**config.mk**
```make
export PLATFORM = ihp-sg13g2
export DESIGN_NAME = serial_paralelo1
export DESIGN_NICKNAME = d
export VERILOG_FILES = /design/src/rtl/serial_paralelo1.sv
export SDC_FILE = /design/constraint.sdc
export NUM_CORES = 1
export LEC_CHECK = 0
export CAP_MARGIN = 5
export CORE_UTILIZATION = 47
export CTS_BUF_LIST = sg13g2_buf_8
export CTS_CLUSTER_SIZE = 8
export DETAILED_ROUTE_END_ITERATION = 6
export DONT_BUFFER_PORTS = 1
export GPL_TIMING_DRIVEN = 0
export PLACE_DENSITY = 0.63
export RECOVER_POWER = 100
export REMOVE_ABC_BUFFERS = 1
export SLEW_MARGIN = 20
export SYNTH_ARGS = -nofsm -noshare
export SYNTH_HDL_FRONTEND = slang
export SYNTH_SLANG_ARGS = --single-unit
```
**constraint.sdc**
```tcl
create_clock -name clk_32f -period 1.5 [get_ports clk_32f]
set_input_delay 0.375 -clock clk_32f [delete_from_list [all_inputs] [get_ports clk_32f]]
set_output_delay 0.375 -clock clk_32f [all_outputs]
set_load 0.05 [all_outputs]
```
**src/rtl/serial_paralelo1.sv**
```systemverilog
// serial_paralelo1: receive-side deserializer for the LSB-first serial stream
// produced by paralelo_serial1. Hunts for the comma byte at any bit offset,
// locks byte alignment, and declares the link active after BC_COUNT
// consecutive aligned commas. Everything runs in the bit-clock domain.
module serial_paralelo1 #(
  parameter logic [7:0]  COMMA    = 8'hBC,
  parameter int unsigned BC_COUNT = 4
) (
  input  logic       clk_32f,
  input  logic       reset,
  input  logic       data_in,
  output logic [7:0] data_out,
  output logic       valid_out,
  output logic       active,
  output logic       byte_strobe
);

  // Required run of aligned commas, sized to the 4-bit comma counter.
  localparam logic [3:0] BC_TARGET = 4'(BC_COUNT);

  typedef enum logic [1:0] {
    HUNT    = 2'd0,
    ALIGNED = 2'd1,
    SYNC    = 2'd2
  } state_t;

  state_t     state;
  state_t     state_nxt;

  logic [7:0] sr;
  logic [7:0] sr_next;
  logic [2:0] bit_cnt;
  logic [2:0] bit_cnt_nxt;
  logic [3:0] comma_cnt;
  logic [3:0] comma_cnt_nxt;
  logic [3:0] comma_cnt_inc;
  logic [7:0] data_nxt;
  logic       valid_nxt;
  logic       strobe_nxt;
  logic       is_comma;
  logic       boundary;

  // Comma counter increment that never runs past the lock threshold.
  function automatic logic [3:0] sat_inc(input logic [3:0] cnt);
    if (cnt >= BC_TARGET) begin
      return cnt;
    end
    return cnt + 4'd1;
  endfunction

  // The newest bit enters at the top, so after eight LSB-first bits the
  // shift register holds the transmitted byte in natural order.
  assign sr_next       = {data_in, sr[7:1]};
  assign is_comma      = (sr_next == COMMA);
  assign boundary      = (bit_cnt == 3'd7);
  assign comma_cnt_inc = sat_inc(comma_cnt);

  // The link is declared active exactly while the FSM sits in SYNC.
  assign active = (state == SYNC);

  // Serial shift register, cleared on reset so stale bits cannot fake a comma.
  always_ff @(posedge clk_32f) begin
    if (reset) begin
      sr <= 8'h00;
    end else begin
      sr <= sr_next;
    end
  end

  // State, counters and output registers; reset discards any partial byte.
  always_ff @(posedge clk_32f) begin
    if (reset) begin
      state       <= HUNT;
      bit_cnt     <= 3'd0;
      comma_cnt   <= 4'd0;
      data_out    <= 8'h00;
      valid_out   <= 1'b0;
      byte_strobe <= 1'b0;
    end else begin
      state       <= state_nxt;
      bit_cnt     <= bit_cnt_nxt;
      comma_cnt   <= comma_cnt_nxt;
      data_out    <= data_nxt;
      valid_out   <= valid_nxt;
      byte_strobe <= strobe_nxt;
    end
  end

  // Next-state and output decisions; outputs hold unless a byte completes.
  always_comb begin
    state_nxt     = state;
    bit_cnt_nxt   = bit_cnt;
    comma_cnt_nxt = comma_cnt;
    data_nxt      = data_out;
    valid_nxt     = valid_out;
    strobe_nxt    = 1'b0;

    case (state)
      HUNT: begin
        // Sliding comparison every bit: alignment may appear at any offset.
        bit_cnt_nxt = 3'd0;
        if (is_comma) begin
          state_nxt     = (BC_TARGET == 4'd1) ? SYNC : ALIGNED;
          comma_cnt_nxt = 4'd1;
          data_nxt      = COMMA;
          strobe_nxt    = 1'b1;
          valid_nxt     = 1'b0;
        end
      end

      ALIGNED: begin
        // Counter restarted at the match, so the next boundary is 8 bits on.
        bit_cnt_nxt = bit_cnt + 3'd1;
        if (boundary) begin
          data_nxt   = sr_next;
          strobe_nxt = 1'b1;
          valid_nxt  = 1'b0;
          if (is_comma) begin
            comma_cnt_nxt = comma_cnt_inc;
            if (comma_cnt_inc == BC_TARGET) begin
              state_nxt = SYNC;
            end
          end else begin
            // A non-comma before lock means the alignment guess was wrong.
            state_nxt     = HUNT;
            comma_cnt_nxt = 4'd0;
          end
        end
      end

      SYNC: begin
        // Locked: only reset leaves SYNC; commas read as idle, not data.
        bit_cnt_nxt = bit_cnt + 3'd1;
        if (boundary) begin
          data_nxt   = sr_next;
          strobe_nxt = 1'b1;
          valid_nxt  = !is_comma;
        end
      end

      default: begin
        state_nxt     = HUNT;
        bit_cnt_nxt   = 3'd0;
        comma_cnt_nxt = 4'd0;
      end
    endcase
  end

endmodule

```
==> results by group, run 1 <==
CTS
  • Reg clk slew, reported paths: 0.03 ns
  • CTS tree: done
  • Post-CTS Setup Bufs: 0
  • Worst-Skew Late Latency: 0.14 ns
  • CTS Hold Bufs: 0
  • Post-CTS Resized: 0
  • CTS root buffer: buf_8
  • H-tree depth: 2
  • Total CTS buffers: 5
  • Clk buf depth: 2
  • Clock sinks: 26

Critical path
  • RR Startpoint: sr[3]
  • Critical Path AT: 1.38 ns
  • R2R Setup Slk: 0.15 ns
  • Worst r2r path cells: 5
  • WP data required: 1.49 ns
  • CP endpoint kind: register
  • Crit Path Max Fanout: 6
  • Worst reg2reg endpoint: data_out[4]
  • Crit path from: data_in
  • Worst setup path class: input pin to register
  • Crit start category: input pin

GRT
  • Largest net degree at the start of global routing: 22
  • Global-route wire length before repair: 5590 um
  • Grt total ovfl: 0
  • Number of global-route vias before repair: 887
  • Total Routing Usage GR: 4.72%
  • Initial antenna violation count: 0

Timing
  • Fmax: 719 MHz
  • Fin crit share: 92.7%
  • Max-fanout violation count: 0
  • Slew Limit Fails: 0
  • RSZ-0062 raised after global routing: false
  • Rel. slew slack: 89.6%
  • Setup violators final: 0
  • Min Tclk post-route: 1.39 ns
  • Tightest Pin Transition: 0.260 ns
  • Final setup TNS: 0 ns
  • Final Hold Fails: 0
  • Worst Skew: 0.00352 ns

Floorplanning
  • CORE AREA: 0.00435 mm2
  • Die Ht: 103 um
  • Die footprint: 0.0106 mm2
  • N_taps: 0
  • Die X: 103 um
  • Initial core utilization: 50.2%
  • IO Pins: 14
  • Num rows: 17

Routing
  • Drt first-iter violations: 106
  • Vias: 866
  • Metal3 wire length: 1410 um
  • DRT Pass-1 Iters: 4
  • Post-route ant nets: 0
  • Post-route DRC violation count: 0
  • Metal2 wire length: 1740 um
  • Metal4 wire length: 61 um
  • Drt via density: 5.74
  • DRT Wirelength: 3210 um
  • Wire per inst: 21.3 um

Pwr
  • Peak supply drop: 4.14 mV
  • P_leak: 127 nW
  • P per Cell Area: 557 mW/mm2

Worst hold path
  • Hold crit path type: register to register
  • Hold path depth: 1
  • HP Start: sr[2]
  • End of the worst hold path: sr[1]

Final layout
  • Fraction of layout instances using a drive strength above 1: 5.96%
  • Most frequent cells in the layout: 26 x dfrbpq_1, 26 x tiehi, 17 x inv_1
  • Post-route insts no fill: 151
  • Final nets: 154
  • P&R area growth vs syn: 13.1%
  • Ant diodes: 0

Yosys
  • Yosys warns: 1
  • Post-synthesis sequential area ratio: 58.4%
  • Mapped Cells: 121
  • Synthesis-stage register bit count: 26
  • Synth Cell Area: 0.00218 mm2
  • Syn Area/Cell: 18.0 um2
  • Synth unique cells: 30

Placement
  • Routability cong.: 0.464
  • Post-placement cell count: 144
  • Post-DP HPWL: 2460 um
  • # port buffers: 0

Run status
  • Outcome: finished clean

Flow run
  • Max Cap Viol: 0
-- registers in the layout (all words and copies together) (netlist names) --
name,flops
data_out,8
sr,7
comma_cnt,4
state,2
byte_strobe,1
valid_out,1
bit_cnt,3
-- where the power goes --
part / internal (W) / switching (W)
logic: 0.00000465 / 0.0000127
clock network: 0.000250 / 0.000161
registers: 0.000944 / 0.00000297
total: 0.00120 / 0.000176
-- layer usage --
metal / global-route usage [%] / up-vias / part of all wire [%]
Metal1: - / 465 / -
Metal2: 12.4 / 383 / 54
Metal3: 7.20 / 16 / 44
Metal4: 0 / 2 / 1.9
Metal5: 0 / - / 0.12
-- cell families (layout without fill, tap and decap cells) --
kind of cell | after synthesis | after routing | share of synthesized area (%)
XOR/XNOR | 5 | 5 | 3.33
multiplexers | 3 | 3 | 2.49
buffers and inverters | 20 | 25 | 5.65
AND/OR/NAND/NOR | 43 | 43 | 18.6
other | 1 | 26 | 0.333
AO/OA/AOI/OAI | 23 | 23 | 11.2
flip-flops | 26 | 26 | 58.4
-- cell usage after synthesis, drive strengths merged --
cell    number  area [um2]
or3          1        12.7
tiehi        1        7.26
nor3         4        36.3
nand2        5        36.3
nand4        1        10.9
a221oi       5        72.6
xor2         1        14.5
nand3        4        36.3
nor4         2        32.7
o21ai        5        45.4
buf          4        34.5
nor2        12        94.3
and3         1        12.7
or4          1        14.5
mux2         3        54.4
nor2b        4        36.3
and4         2        29.0
a22oi        2        21.7
dfrbpq      26        1270
a21oi       11         105
nand2b       2        18.1
inv         16        88.9
and2         3        27.2
xnor2        4        58.1
or2          1        9.07
-- per-stage QoR --
| stage | area [um2] | power, W | setup WS [ns] | utilization [%] | hold slack [ns] |
|---|---|---|---|---|---|
| final | 2470 | 0.00138 | 0.109 | 56.8 | 0.283 |
| after global routing | 2470 | 0.00142 | 0.0224 | 56.8 | 0.283 |
| after CTS | 2470 | 0.00138 | 0.178 | 56.9 | 0.285 |
| after detailed placement | 2340 | 0.000972 | 0.0621 | 53.9 | 0.279 |
| after global placement | 2330 | 0.000972 | 0.142 | 53.6 | 0.275 |
| after floorplan | 2330 | 0.000970 | 0.323 | - | 0.261 |
-- layout make-up --
type,count,area [um2]
tie,26,189
multi-input combinational,74,775
timing repair buffer,2,14.5
clock inverter,2,10.9
clock buffer,5,118
sequential,26,1270
inverter,16,88.9
fill,231,1880
-- worst max-delay path, stage by stage --
cell and delay, ns:
nand4_1 0.16, or4_1 0.25, nor2_1 0.23, a21oi_2 0.19, a221oi_1 0.18
-- how the worst max path moves through the flow --
| stage | slack (ns) | end |
|---|---|---|
| 2_1_floorplan | 0.32 | data_out[2] |
| 3_3_place_gp | 0.14 | data_out[2] |
| 3_5_place_dp | 0.06 | data_out[4] |
| 4_1_cts | 0.18 | data_out[4] |
| 5_1_grt | 0.02 | data_out[4] |
| 6_report | 0.11 | data_out[4] |
No activity file was read; power rests on OpenSTA's default activity.
==> run 2: changes to the inputs <==
Settings changed: CELL_PAD_IN_SITES_DETAIL_PLACEMENT set to 0, CELL_PAD_IN_SITES_GLOBAL_PLACEMENT set to 1, PLACE_DENSITY 0.63 to 0.75.
==> results by group, run 2 (synthesized netlist as in run 1, its figures left out) <==
Run status
  • Outcome: finished clean

Routing
  • Vias: 813
  • Wire per inst: 20.8 um
  • Drt first-iter violations: 29
  • Metal4 wire length: 20 um
  • Metal2 wire length: 1770 um
  • Drt via density: 5.38
  • DRT Wirelength: 3150 um
  • Metal3 wire length: 1350 um
  • Post-route DRC violation count: 0
  • Post-route ant nets: 0
  • DRT Pass-1 Iters: 4

CTS
  • Post-CTS Resized: 0
  • CTS tree: done
  • CTS root buffer: buf_8
  • Post-CTS Setup Bufs: 0
  • Clk buf depth: 2
  • H-tree depth: 2
  • Reg clk slew, reported paths: 0.03 ns
  • Total CTS buffers: 5
  • CTS Hold Bufs: 0
  • Worst-Skew Late Latency: 0.14 ns
  • Clock sinks: 26

Timing
  • Slew Limit Fails: 0
  • Setup violators final: 0
  • Rel. slew slack: 89.7%
  • Worst Skew: 0.00229 ns
  • RSZ-0062 raised after global routing: false
  • Min Tclk post-route: 1.33 ns
  • Final setup TNS: 0 ns
  • Final Hold Fails: 0
  • Max-fanout violation count: 0
  • Fmax: 749 MHz
  • Tightest Pin Transition: 0.259 ns
  • Fin crit share: 89.0%

GRT
  • Initial antenna violation count: 0
  • Grt total ovfl: 0
  • Total Routing Usage GR: 4.70%
  • Number of global-route vias before repair: 849
  • Global-route wire length before repair: 5390 um
  • Largest net degree at the start of global routing: 22

Final layout
  • Largest regs: data_out (8), sr (7), comma_cnt (4)
  • Most flops, register: data_out
  • Most frequent cells in the layout: 26 x dfrbpq_1, 26 x tiehi, 18 x inv_1
  • Final nets: 154
  • Ant diodes: 0
  • Post-route insts no fill: 151
  • Fraction of layout instances using a drive strength above 1: 5.30%
  • P&R area growth vs syn: 13.1%
  • Max reg flops: 8

Critical path
  • Crit start category: input pin
  • WP data required: 1.50 ns
  • Slowest CP cell: or4_1
  • Crit Path Max Fanout: 6
  • Worst setup path class: input pin to register
  • Worst r2r path cells: 5
  • CP endpoint kind: register
  • Crit path cell chain: nand4_1 -> or4_1 -> nor2_1 -> a21oi_2 -> a221oi_1
  • Crit path largest cell delay: 0.24 ns
  • Critical Path AT: 1.33 ns

Floorplanning
  • Initial core utilization: 50.2%
  • Die Ht: 103 um
  • Die X: 103 um
  • Num rows: 17
  • N_taps: 0
  • CORE AREA: 0.00435 mm2
  • IO Pins: 14
  • Die footprint: 0.0106 mm2

Pwr
  • P per Cell Area: 560 mW/mm2
  • Peak supply drop: 3.27 mV
  • P_leak: 127 nW

Worst hold path
  • Hold crit path type: input pin to register
  • Hold path depth: 1

Placement
  • Post-DP HPWL: 2380 um
  • Post-placement cell count: 144
  • # port buffers: 0
  • Routability cong.: 0.460

Flow run
  • Max Cap Viol: 0
## run 2: stage by stage
step / instance area, um2 / total power [W] / hold slack [ns] / utilization [%] / setup WS [ns]
6_report: 2470 / 0.00138 / 0.282 / 56.7 / 0.166
5_1_grt: 2470 / 0.00142 / 0.277 / 56.7 / 0.0524
4_1_cts: 2470 / 0.00139 / 0.282 / 56.9 / 0.191
3_5_place_dp: 2340 / 0.000972 / 0.276 / 53.9 / 0.115
3_3_place_gp: 2330 / 0.000972 / 0.275 / 53.6 / 0.131
2_1_floorplan: 2330 / 0.000970 / 0.261 / - / 0.323
## run 2: report_power, final
| part | switching (W) | total [W] | internal (W) |
|---|---|---|---|
| Clock | 0.000166 | 0.000417 | 0.000250 |
| Sequential | 0.00000295 | 0.000947 | 0.000944 |
| Combinational | 0.0000127 | 0.0000173 | 0.00000465 |
## run 2: final timing paths
kind              startpoint     endpoint  slack [ns]
setup / recovery     data_in  data_out[2]        0.17
hold / removal         reset        sr[4]        0.28
setup reg to reg       sr[3]  data_out[2]        0.21
hold reg to reg        sr[3]        sr[2]        0.28
## run 2: layout make-up
type	instances	area, um2
clock buffer	5	118
clock inverter	2	10.9
fill	240	1880
inverter	16	87.1
multi-input combinational	74	775
sequential	26	1270
tie	26	189
timing repair buffer	2	14.5
## run 2: layer usage
layer,global-route usage (%),share of wire (%),vias up
Metal2,12.3,56,339
Metal1,-,-,468
Metal4,0,0.64,0
Metal3,7.16,43,6
Metal5,0,0,-
## run 2: worst max-delay path, delay by kind of cell
kind             cells  cell delay, ns
AO/OA/AOI/OAI        2            0.34
AND/OR/NAND/NOR      3            0.61
==> run 3: changes to the inputs <==
Settings changed: CORE_UTILIZATION 47 to 46, PLACE_DENSITY 0.75 to 0.76.
Clock period 1.5 ns to 1.1 ns, I/O delays scaled along.
==> results by group, run 3 (synthesized netlist as in run 1, its figures left out) <==
Critical path
  • Crit path from: sr[4]
  • WP data required: 1.10 ns
  • Slowest CP cell: or4_1
  • Crit path cell chain: nand4_1 -> or4_1 -> nor2_2 -> a21oi_2 -> a221oi_1
  • Crit start category: register
  • R2R Setup Slk: 0.004 ns
  • Cell family with most CP delay: simple AND/OR/NAND/NOR gates
  • Crit Path Max Fanout: 6
  • CP endpoint kind: register
  • Crit path largest cell delay: 0.23 ns
  • Worst setup path class: register to register
  • WP buf/inv: 0
  • RR Startpoint: sr[4]
  • Critical Path AT: 1.10 ns

Routing
  • Post-route DRC violation count: 0
  • Post-route ant nets: 0
  • DRT Wirelength: 3340 um
  • Metal3 wire length: 1370 um
  • Vias: 867
  • Metal2 wire length: 1950 um
  • Metal4 wire length: 20 um
  • Wire per inst: 20.9 um
  • Drt first-iter violations: 38
  • DRT Pass-1 Iters: 4
  • Drt via density: 5.42

CTS
  • CTS root buffer: buf_8
  • Total CTS buffers: 5
  • Clock sinks: 26
  • CTS tree: done
  • CTS Hold Bufs: 0
  • Clk buf depth: 2
  • Worst-Skew Late Latency: 0.14 ns
  • H-tree depth: 2
  • Reg clk slew, reported paths: 0.03 ns

GRT
  • Global-route wire length before repair: 5460 um
  • Largest net degree at the start of global routing: 22
  • Total Routing Usage GR: 4.73%
  • Grt total ovfl: 0
  • Initial antenna violation count: 0
  • Number of global-route vias before repair: 891

Worst hold path
  • HP Start: reset
  • Hold crit path type: input pin to register

Floorplanning
  • Num rows: 17
  • N_taps: 0
  • Die Ht: 104 um
  • CORE AREA: 0.00438 mm2
  • Initial core utilization: 49.8%
  • Die X: 104 um
  • IO Pins: 14
  • Die footprint: 0.0108 mm2

Final layout
  • P&R area growth vs syn: 18.3%
  • Final nets: 163
  • Most common cell after layout, fill and taps aside: tiehi
  • Most flops, register: data_out
  • Post-layout util: 58.9%
  • Ant diodes: 0
  • Largest regs: data_out (8), sr (7), comma_cnt (4)
  • Most frequent cells in the layout: 26 x tiehi, 25 x dfrbpq_1, 16 x inv_1
  • Post-route insts no fill: 160
  • Fraction of layout instances using a drive strength above 1: 13.1%
  • Fin area: 0.00258 mm2
  • Max reg flops: 8

Timing
  • Fin crit share: 99.6%
  • Min Tclk post-route: 1.10 ns
  • PnR worst setup slack: 0.00416 ns
  • RSZ-0062 raised after global routing: true
  • Slew Limit Fails: 0
  • Fmax: 913 MHz
  • Tightest Pin Transition: 0.241 ns
  • Final Hold Fails: 0
  • Worst Skew: 0.00250 ns
  • Max-fanout violation count: 0
  • Rel. slew slack: 90.4%
  • Final setup TNS: 0 ns
  • Setup violators final: 0

Pwr
  • P per Cell Area: 728 mW/mm2
  • Peak supply drop: 7.62 mV
  • P_leak: 124 nW

Placement
  • Post-placement cell count: 144
  • # port buffers: 0
  • Routability cong.: 0.459
  • Place WS: -0.178 ns
  • Placed inst area: 0.00234 mm2
  • Post-DP HPWL: 2370 um

Flow run
  • Max Cap Viol: 0

Run status
  • Outcome: finished clean
-- run 3: cell count changes in the layout (fill, tap and decap cells not counted), sizes merged --
cell,previous run,this run
buf,7,16
-- run 3: cell type report --
cell class | count | area (um2)
tie cells | 26 | 189
flip-flops and latches | 26 | 1280
repair buffers | 11 | 99.8
clock buffers | 5 | 118
fillers | 226 | 1800
inverters | 16 | 90.7
multi-input cells | 74 | 798
clock inverters | 2 | 10.9
-- run 3: repair_timing --
| action | 4_1_cts | 5_1_grt |
|---|---|---|
| pin swaps | 7 | 13 |
| hold endpoints to repair | 0 | 0 |
| setup endpoints to repair | 11 | 16 |
| gates resized for setup | 2 | 10 |
| setup buffers | 7 | 2 |
-- run 3: metal layers --
layer	vias up	track usage (%)	part of all wire, %
Metal4	0	0	0.60
Metal1	483	-	-
Metal2	380	12.5	58
Metal5	-	0	0
Metal3	4	7.10	41
-- run 3: power by group --
group	switching (W)	internal, W
sequential	0.00000400	0.00129
combinational	0.0000177	0.00000688
clock	0.000223	0.000341
total	0.000245	0.00164
-- run 3: metrics by stage --
stage	total power, W	hold slack (ns)
finish	0.00188	0.181
global route	0.00195	0.178
CTS	0.00190	0.178
detailed placement	0.00133	0.277
global placement	0.00133	0.274
floorplan	0.00132	0.261
-- run 3: final timing paths --
kind         depth (start not counted)           end
max                                  5   data_out[3]
min                                  1  comma_cnt[0]
max reg2reg                          5   data_out[3]
min reg2reg                          1         sr[1]
